### src/rtl/fetch_queue.sv
// Instruction fetch/prefetch queue: issues word reads to imem and buffers {instr, pc} for decode.
// Latency: push on the ack edge, head visible on InstrD the cycle after; redirect flushes in the same cycle.
// Backpressure: StallD holds the head; issue is withheld while count plus outstanding would exceed DEPTH.
//
// Ports:
//   clk, reset           - clock, asynchronous active-low reset
//   PCWrPendingF         - blocks new fetch issue only
//   BranchTakenD/Target  - decode-stage redirect
//   PCSrcW/ResultW       - writeback redirect, wins over the branch
//   StallD               - decode holds the current head entry
//   imem_req/addr        - registered read request, held until imem_ack
//   imem_ack/rdata       - single-cycle response pulse with data
//   InstrD/InstrValidD   - head instruction (NOP_INSTR when empty) and its valid
//   PCPlus8D             - head PC + 8, holds last value while empty
//   FlushE               - high in every redirect cycle
module fetch_queue #(
  parameter int          DEPTH     = 4,
  parameter logic [31:0] NOP_INSTR = 32'hE1A00000
) (
  input  logic        clk,
  input  logic        reset,
  input  logic        PCWrPendingF,
  input  logic        BranchTakenD,
  input  logic [31:0] BranchTargetD,
  input  logic        PCSrcW,
  input  logic [31:0] ResultW,
  input  logic        StallD,
  output logic        imem_req,
  output logic [31:0] imem_addr,
  input  logic        imem_ack,
  input  logic [31:0] imem_rdata,
  output logic [31:0] InstrD,
  output logic        InstrValidD,
  output logic [31:0] PCPlus8D,
  output logic        FlushE
);

  localparam int PW = $clog2(DEPTH);
  localparam int CW = $clog2(DEPTH + 1);

  // REQ: request outstanding, its data will be pushed.
  // DROP: request outstanding but a redirect happened after issue; its data is discarded.
  typedef enum logic [1:0] {
    IDLE = 2'd0,
    REQ  = 2'd1,
    DROP = 2'd2
  } fetchState_t;

  fetchState_t state, stateNext;

  logic [31:0]   pc, pcNext;
  logic [31:0]   instrMem [DEPTH];
  logic [31:0]   pcMem    [DEPTH];
  logic [PW-1:0] rdPtr, wrPtr;
  logic [CW-1:0] count, countAfterPop;
  logic [31:0]   pcPlus8Q;
  logic [31:0]   headPcPlus8;

  logic          redirect;
  logic [31:0]   redirectPc;
  logic          pop;
  logic          push;
  logic          issue;

  assign redirect   = PCSrcW | BranchTakenD;
  assign redirectPc = PCSrcW ? ResultW : BranchTargetD;
  assign FlushE     = redirect;

  assign InstrValidD = (count != '0);
  // A redirect flushes the queue, so the head is not consumed in that cycle.
  assign pop         = InstrValidD & ~StallD & ~redirect;

  // Nothing is outstanding in IDLE, so only the current pop frees space for the new request.
  assign countAfterPop = count - CW'(pop);

  assign headPcPlus8 = pcMem[rdPtr] + 32'd8;
  assign InstrD      = InstrValidD ? instrMem[rdPtr] : NOP_INSTR;
  assign PCPlus8D    = InstrValidD ? headPcPlus8 : pcPlus8Q;

  // Next-state / datapath control
  always_comb begin
    stateNext = state;
    pcNext    = pc;
    issue     = 1'b0;
    push      = 1'b0;

    case (state)
      IDLE: begin
        if (!PCWrPendingF && !redirect && (countAfterPop < CW'(DEPTH))) begin
          issue     = 1'b1;
          stateNext = REQ;
        end
      end
      REQ: begin
        if (imem_ack) begin
          stateNext = IDLE;
          // Data returning in a redirect cycle belongs to the old path.
          if (!redirect) begin
            push   = 1'b1;
            pcNext = pc + 32'd4;
          end
        end else if (redirect) begin
          stateNext = DROP;
        end
      end
      DROP: begin
        // Stale response: discard it and keep the redirected PC.
        if (imem_ack) begin
          stateNext = IDLE;
        end
      end
      default: begin
        stateNext = IDLE;
      end
    endcase

    if (redirect) begin
      pcNext = redirectPc;
    end
  end

  // Fetch state, PC and request registers
  always_ff @(posedge clk or negedge reset) begin
    if (!reset) begin
      state     <= IDLE;
      pc        <= 32'd0;
      imem_req  <= 1'b0;
      imem_addr <= 32'd0;
    end else begin
      state    <= stateNext;
      pc       <= pcNext;
      imem_req <= (stateNext != IDLE);
      if (issue) begin
        imem_addr <= pc;
      end
    end
  end

  // Queue pointers and occupancy
  always_ff @(posedge clk or negedge reset) begin
    if (!reset) begin
      rdPtr <= '0;
      wrPtr <= '0;
      count <= '0;
    end else if (redirect) begin
      rdPtr <= '0;
      wrPtr <= '0;
      count <= '0;
    end else begin
      if (push) begin
        wrPtr <= wrPtr + PW'(1);
      end
      if (pop) begin
        rdPtr <= rdPtr + PW'(1);
      end
      case ({push, pop})
        2'b10:   count <= count + CW'(1);
        2'b01:   count <= count - CW'(1);
        default: count <= count;
      endcase
    end
  end

  // Queue storage; contents are only observed while count is non-zero.
  always_ff @(posedge clk) begin
    if (push) begin
      instrMem[wrPtr] <= imem_rdata;
      pcMem[wrPtr]    <= pc;
    end
  end

  // Last presented PC+8, shown while the queue is empty.
  always_ff @(posedge clk or negedge reset) begin
    if (!reset) begin
      pcPlus8Q <= 32'd8;
    end else if (InstrValidD) begin
      pcPlus8Q <= headPcPlus8;
    end
  end

endmodule
### config.mk
export PLATFORM = asap7
export DESIGN_NAME = fetch_queue
export DESIGN_NICKNAME = d
export VERILOG_FILES = /design/src/rtl/fetch_queue.sv
export SDC_FILE = /design/constraint.sdc
export NUM_CORES = 1
export LEC_CHECK = 0
export BUFFER_PORTS_ARGS = -buffer_cell BUFx4_ASAP7_75t_R
export CORE_MARGIN = 1
export CORE_UTILIZATION = 50
export CORNER = BC
export CTS_BUF_LIST = BUFx8_ASAP7_75t_R
export CTS_CLUSTER_DIAMETER = 8
export DETAILED_ROUTE_END_ITERATION = 12
export PLACE_DENSITY_LB_ADDON = 0.1
export SLEW_MARGIN = 10
export SYNTH_ARGS = -nofsm -noshare
export SYNTH_HDL_FRONTEND = slang
export SYNTH_SLANG_ARGS = --single-unit
### constraint.sdc
# times in ps, capacitances in fF
create_clock -name clk -period 360 [get_ports clk]
set_clock_uncertainty 15 [all_clocks]
set_input_delay 72 -clock clk [delete_from_list [all_inputs] [get_ports clk]]
set_output_delay 72 -clock clk [all_outputs]
set_load 2 [all_outputs]
==> flow_summary.json, run 1 <==
{
  "fp.dieArea_sq_um": 623.3,
  "max-clock-path-buffers": 3,
  "intPower_mw": 3.075,
  "worstMarginPinSlew_ps": 176.7,
  "worstReg2RegStart": "pc[6]",
  "clkPwrFrac": 0.304,
  "hold_end": "pc[2]",
  "p_per_area_nw_per_um2": 14010,
  "syn_avg_cell_area_sq_um": 0.1339,
  "wl_per_cell_um": 2.320,
  "multi_input_area_sq_um": 128.6,
  "worst_setup_path_end_kind": "output pin",
  "final_util": 0.5818,
  "ios": 202,
  "finalCriticalPeriod_ps": 429.9,
  "synth_cell_types": 37,
  "yosysWarnings": 1,
  "dieHeight_um": 24.97,
  "dr.pass1.iters": 4,
  "vdd_ir_drop_max_uv": 4787,
  "antenna_cells": 0,
  "setup_violations": 47,
  "ys_seq_elements": 362,
  "rsz0062_at_grt": "yes",
  "clk-insertion-delay-late_ps": 66,
  "switching_share": 0.2737,
  "yosysSeqAreaShare": 0.4355,
  "avgViaCountPerCell": 7.306,
  "critPathLaunch": "rdPtr[0]",
  "track_usage": 0.1092,
  "drt-initial-drc-count": 389,
  "switchingPower_mw": 1.159,
  "synth_common_cells": "256 x DFFHQNx1, 220 x AND2x2, 208 x AO21x1",
  "synth_adder_area_share": 0,
  "hold_class": "in -> reg",
  "portBuffers": 201,
  "drive_above_1_share": 0.3947,
  "htree_num_levels": 2,
  "required_ps": 273,
  "drt-total-wl_um": 5680,
  "critPathArrivalTime_ps": 343,
  "synth_area_leaders": "DFFHQNx1 28%, DFFASRHQNx1 15%, AND2x2 7.3%",
  "power_frac_seq": 0.444,
  "die_x_um": 24.97,
  "drv_cap": 0,
  "grt_overflow": 0,
  "nets": 2348,
  "synth-xor-area-share": 0.02405,
  "ant_nets": 0,
  "synth.most_common_cell": "DFFHQNx1",
  "synth_comb_area_leader": "compound AO/OA/AOI/OAI gates",
  "tns_ps": -1610,
  "min_from": "ResultW[2]",
  "relSlewSlack": 0.4477,
  "finalCritPeriodShare": 1.194,
  "place_congestion": 0.5604,
  "fill_cells": 2867,
  "drc_errors": 0,
  "synth_area_leader_cell": "DFFHQNx1",
  "seqCellArea_sq_um": 114.8,
  "clk_pin_slew_worst_paths_ps": 12,
  "dp_hpwl_um": 3974,
  "numClockSinks": 362,
  "clock.fmax_ghz": 2.326,
  "synth-compound-area-share": 0.2444,
  "syn_to_final_growth_pct": 14.56,
  "vias": 17880,
  "finalHoldViolations": 0,
  "synth_top_area_frac": 0.2831,
  "cts_inserted_buffers": 44,
  "path_class": "reg -> out",
  "worstPathMaxFanout": 11,
  "synth_cells": 1969,
  "r2r_cells": 7,
  "r2r_slack_ps": 74,
  "worstSetupStartpointType": "register",
  "core_sq_um": 519.3,
  "synth_flop_cell": "DFFHQNx1",
  "synth_simple_gate_area_share": 0.2177,
  "root_buffer": "BUFx8",
  "rr_endpoint": "pc[28]",
  "synth_area_sq_um": 263.7,
  "initial_core_util": 0.5078,
  "async_flop_share": 0.2928,
  "grt_max_degree": 75,
  "holdPathStages": 3,
  "rows": 84,
  "p_leak_nw": 204.7,
  "slew_violations": 0,
  "status": "finished with violations",
  "grt_pass1_wl_um": 8747,
  "cts_tree": "done",
  "combPwrFrac": 0.252,
  "violations": "setup timing",
  "fin_ws_ps": -69.92,
  "grt_pass1_vias": 16220
}
==> power by group through the flow <==
stage / registers (mW) / clock network, mW / logic [mW]
3_3_place_gp: 1.92 / 0 / 1.05
4_1_cts: 1.88 / 1.30 / 1.06
5_1_grt: 1.89 / 1.35 / 1.11
2_1_floorplan: 1.88 / 0 / 0.771
3_5_place_dp: 1.92 / 0 / 1.06
6_report: 1.88 / 1.29 / 1.07
==> layout by cell type, fill, tap and decap left out, drive strengths merged <==
cell type | netlist | final
AOI21 | 105 | 105
AND4 | 23 | 23
BUF | 164 | 345
AO21 | 208 | 208
XOR2 | 19 | 19
AND3 | 26 | 26
TIEHI | 1 | 106
AOI22 | 6 | 6
DFFHQN | 256 | 256
NOR2 | 91 | 91
NAND2 | 200 | 200
OA21 | 109 | 109
DFFASRHQN | 106 | 106
OA222 | 3 | 3
CKINVDC | 0 | 2
OAI21 | 15 | 15
AO221 | 2 | 2
INV | 169 | 192
AND2 | 221 | 221
OR2 | 25 | 25
OA211 | 112 | 112
OR4 | 13 | 13
AO211 | 18 | 18
OR5 | 7 | 7
AOI211 | 10 | 10
OR3 | 37 | 37
XNOR2 | 20 | 20
OA22 | 3 | 3
==> state kept, by name (all words and copies together) (netlist names) <==
register   flops
count          3
imem_addr     32
imem_req       1
instrMem     128
pc            32
pcMem        128
pcPlus8Q      32
rdPtr          2
state          2
wrPtr          2
==> worst max-delay path: stages (launching register included) <==
cell and delay, ps:
DFFASRHQNx1 46, BUFx6f 22, BUFx12f 18, NAND2x1 10, OA211x2 21, OA222x2 27
AND4x1 28, AND4x2 33, AND4x1 25, AOI211x1 11, BUFx5 27
==> worst max path at each step <==
stage,endpoint,slack (ps)
floorplan,PCPlus8D[21],28
global placement,PCPlus8D[30],2
detailed placement,PCPlus8D[30],-3
CTS,PCPlus8D[20],-71
global route,PCPlus8D[25],-82
finish,PCPlus8D[30],-70
==> final cells by class <==
| cell class | instances | share of cell area |
|---|---|---|
| timing repair buffer | 289 | 0.09952 |
| clock buffer | 56 | 0.03243 |
| sequential | 362 | 0.3801 |
| tie | 106 | 0.01535 |
| inverter | 169 | 0.02558 |
| clock inverter | 25 | 0.005116 |
| tap | 168 | 0.01622 |
| multi-input combinational | 1273 | 0.4257 |
==> layer usage <==
layer | routed length [um] | track usage
M2 | 2472 | 0.2796
M3 | 2538 | 0.2011
M4 | 526 | 0.03567
M5 | 141 | 0.02128
M6 | 2 | 0
M7 | 0 | 0
==> timing repair <==
action / 4_1_cts / 5_1_grt
endpoints found under the setup margin: 56 / 63
resized for setup: 16 / 17
cloned: 1 / 0
hold endpoints to repair: 3 / 0
setup buffers: 1 / 1
pin swaps: 2 / 3
hold buffers: 1 / 0
==> stage by stage <==
step | instances | setup WS, ps | power (mW) | hold slack (ps) | area (sq um)
after floorplan | 2074 | 28.41 | 2.650 | 18.96 | 268.3
after global placement | 2363 | 1.527 | 2.971 | 19.99 | 289.1
after detailed placement | 2363 | -3.004 | 2.978 | 20.06 | 289.1
after CTS | 2447 | -70.80 | 4.243 | 3.393 | 301.4
after global routing | 2448 | -82.06 | 4.355 | 3.323 | 302.1
final | 2448 | -69.92 | 4.234 | 7.896 | 302.1
==> cell families (layout without fill, tap and decap cells) <==
family,after synthesis,count (layout)
other cells,1,106
xor+xnor,39,39
buf+inv,333,539
flops,362,362
simple gates,643,643
compound gates,591,591
Note: power is estimated with default switching activity, not from simulation.
==> inputs of run 2 (changes only) <==
Settings changed: REMOVE_ABC_BUFFERS set to 1.
==> run 2 against run 1 <==
The flow still finishes with violations (setup timing). Count of clock-buffer cells in the layout down 7. Global-route usage rose by 0.19 points. Power shrank 1.5%. Sequential power barely moved. Combinational power hardly changed. Via count up 1.2%. Sequential share of layout area fell by 0.42 points. Non-clock buffer count up 9. Worst setup slack better by 5.5 ps.
==> flow_summary.json, run 2 (synthesized netlist as in run 1, its figures left out) <==
{
  "syn_to_final_growth_pct": 15.84,
  "cts_inserted_buffers": 43,
  "relSlewSlack": 0.5427,
  "finalCriticalPeriod_ps": 424.4,
  "clk-insertion-delay-late_ps": 66,
  "fill_cells": 2799,
  "track_usage": 0.1112,
  "layout_common_cells": "256 x DFFHQNx1, 218 x AND2x2, 203 x AO21x1, 185 x INVx1, 174 x BUFx4",
  "grt_max_degree": 88,
  "drt-initial-drc-count": 364,
  "grt_overflow": 0,
  "vias": 18100,
  "path_class": "reg -> out",
  "initial_core_util": 0.5078,
  "cts_tree": "done",
  "vdd_ir_drop_max_uv": 4472,
  "r2r_slack_ps": 60,
  "grt_pass1_wl_um": 8901,
  "core_sq_um": 519.3,
  "wl_per_cell_um": 2.345,
  "rows": 84,
  "root_buffer": "BUFx8",
  "die_x_um": 24.97,
  "max-clock-path-buffers": 3,
  "place_congestion": 0.5532,
  "clk_pin_slew_worst_paths_ps": 12,
  "reg_top3": "instrMem: 128 flops, pcMem: 128 flops",
  "placed_area_sq_um": 288.2,
  "stdcell_count": 2452,
  "status": "finished with violations",
  "design_area_sq_um": 305.5,
  "avgViaCountPerCell": 7.380,
  "dieHeight_um": 24.97,
  "numClockSinks": 362,
  "violations": "setup timing",
  "ios": 202,
  "dr.pass1.iters": 4,
  "clock.fmax_ghz": 2.356,
  "worst_setup_path_end_kind": "output pin",
  "dp_hpwl_um": 3838,
  "drc_errors": 0,
  "required_ps": 273,
  "p_per_area_nw_per_um2": 13650,
  "tns_ps": -1350,
  "grt_pass1_vias": 16800,
  "worstPathMaxFanout": 8,
  "slew_violations": 0,
  "fin_ws_ps": -64.37,
  "finalCritPeriodShare": 1.179,
  "drive_above_1_share": 0.4085,
  "dp_cells": 2351,
  "htree_num_levels": 2,
  "rsz0062_at_grt": "yes",
  "hold_class": "in -> reg",
  "setup_violations": 35,
  "ant_nets": 0,
  "nets": 2357,
  "fp.dieArea_sq_um": 623.3,
  "p_leak_nw": 212.3,
  "layout_commonest_cell": "DFFHQNx1",
  "antenna_cells": 0,
  "worstSetupStartpointType": "register",
  "place_ws_ps": -0.6169,
  "portBuffers": 201,
  "drv_cap": 0,
  "worstMarginPinSlew_ps": 146.4,
  "drt-total-wl_um": 5751,
  "finalHoldViolations": 0,
  "critPathArrivalTime_ps": 337
}
[run 2: cell types whose count changed in the layout (fill, tap and decap cells not counted), sizes merged]
| cell | previous run | this run |
|---|---|---|
| INV | 192 | 195 |
| BUF | 345 | 347 |
| AND3 | 26 | 27 |
| CKINVDC | 2 | 0 |
[run 2: path summary, 6_finish.rpt]
path                           endpoint    startpoint  cells after the start
max                        PCPlus8D[25]      rdPtr[0]                     10
min                              pc[29]   ResultW[29]                      2
max reg2reg                pcPlus8Q[29]      rdPtr[0]                     11
min reg2reg                pcMem[0][12]  pcMem[0][12]                      1
max in group asynchronous  pcPlus8Q[31]         reset                      4
min in group asynchronous   pcPlus8Q[6]         reset                      2
[run 2: routing by layer]
| layer | vias up | part of all wire | global-route usage | routed length, um |
|---|---|---|---|---|
| M1 | 6967 | - | - | - |
| M2 | 10060 | 0.42 | 0.2739 | 2407 |
| M3 | 933 | 0.46 | 0.2168 | 2667 |
| M4 | 133 | 0.096 | 0.03448 | 552 |
| M5 | 0 | 0.022 | 0.01899 | 124 |
| M6 | 0 | 0 | 0 | 0 |
| M7 | - | 0 | 0 | 0 |
[run 2: power breakdown]
group          internal [mW]  switching, mW
Clock                  0.631          0.550
Combinational          0.637          0.459
Sequential              1.74          0.155
Total                   3.01           1.16
[run 2: area by class of cell]
cell class / count / area (sq um) / area share
clock buffer: 49 / 8.573 / 0.02806
clock inverter: 26 / 1.268 / 0.004152
inverter: 169 / 7.596 / 0.02487
multi-input combinational: 1274 / 130.7 / 0.4277
sequential: 362 / 114.8 / 0.3759
tap: 168 / 4.899 / 0.01604
tie: 106 / 4.636 / 0.01518
timing repair buffer: 298 / 33.02 / 0.1081
[run 2: metrics by stage]
step                utilization  power (mW)  hold WS (ps)
floorplan                     -       2.633         18.97
global placement         0.5550       2.966         19.93
detailed placement       0.5550       2.973         20.18
CTS                      0.5842       4.170         3.986
global route             0.5883       4.290         3.362
finish                   0.5883       4.170         7.997
[run 2: critical path, stage by stage, from the launching register on]
cell         delay [ps]
DFFASRHQNx1          42
BUFx6f               22
BUFx12f              17
NAND2x1               9
OA211x2              21
OA222x2              32
AND3x2               30
AND4x2               34
AND4x1               25
AOI211x1             12
BUFx4f               22
[run 2: repair_timing]
item,CTS,global route
pin swaps,30,14
setup endpoints to repair,61,63
setup buffers,9,7
gates cloned,6,3
gates resized for setup,87,31
hold buffers,0,1
endpoints found under the hold margin,0,9
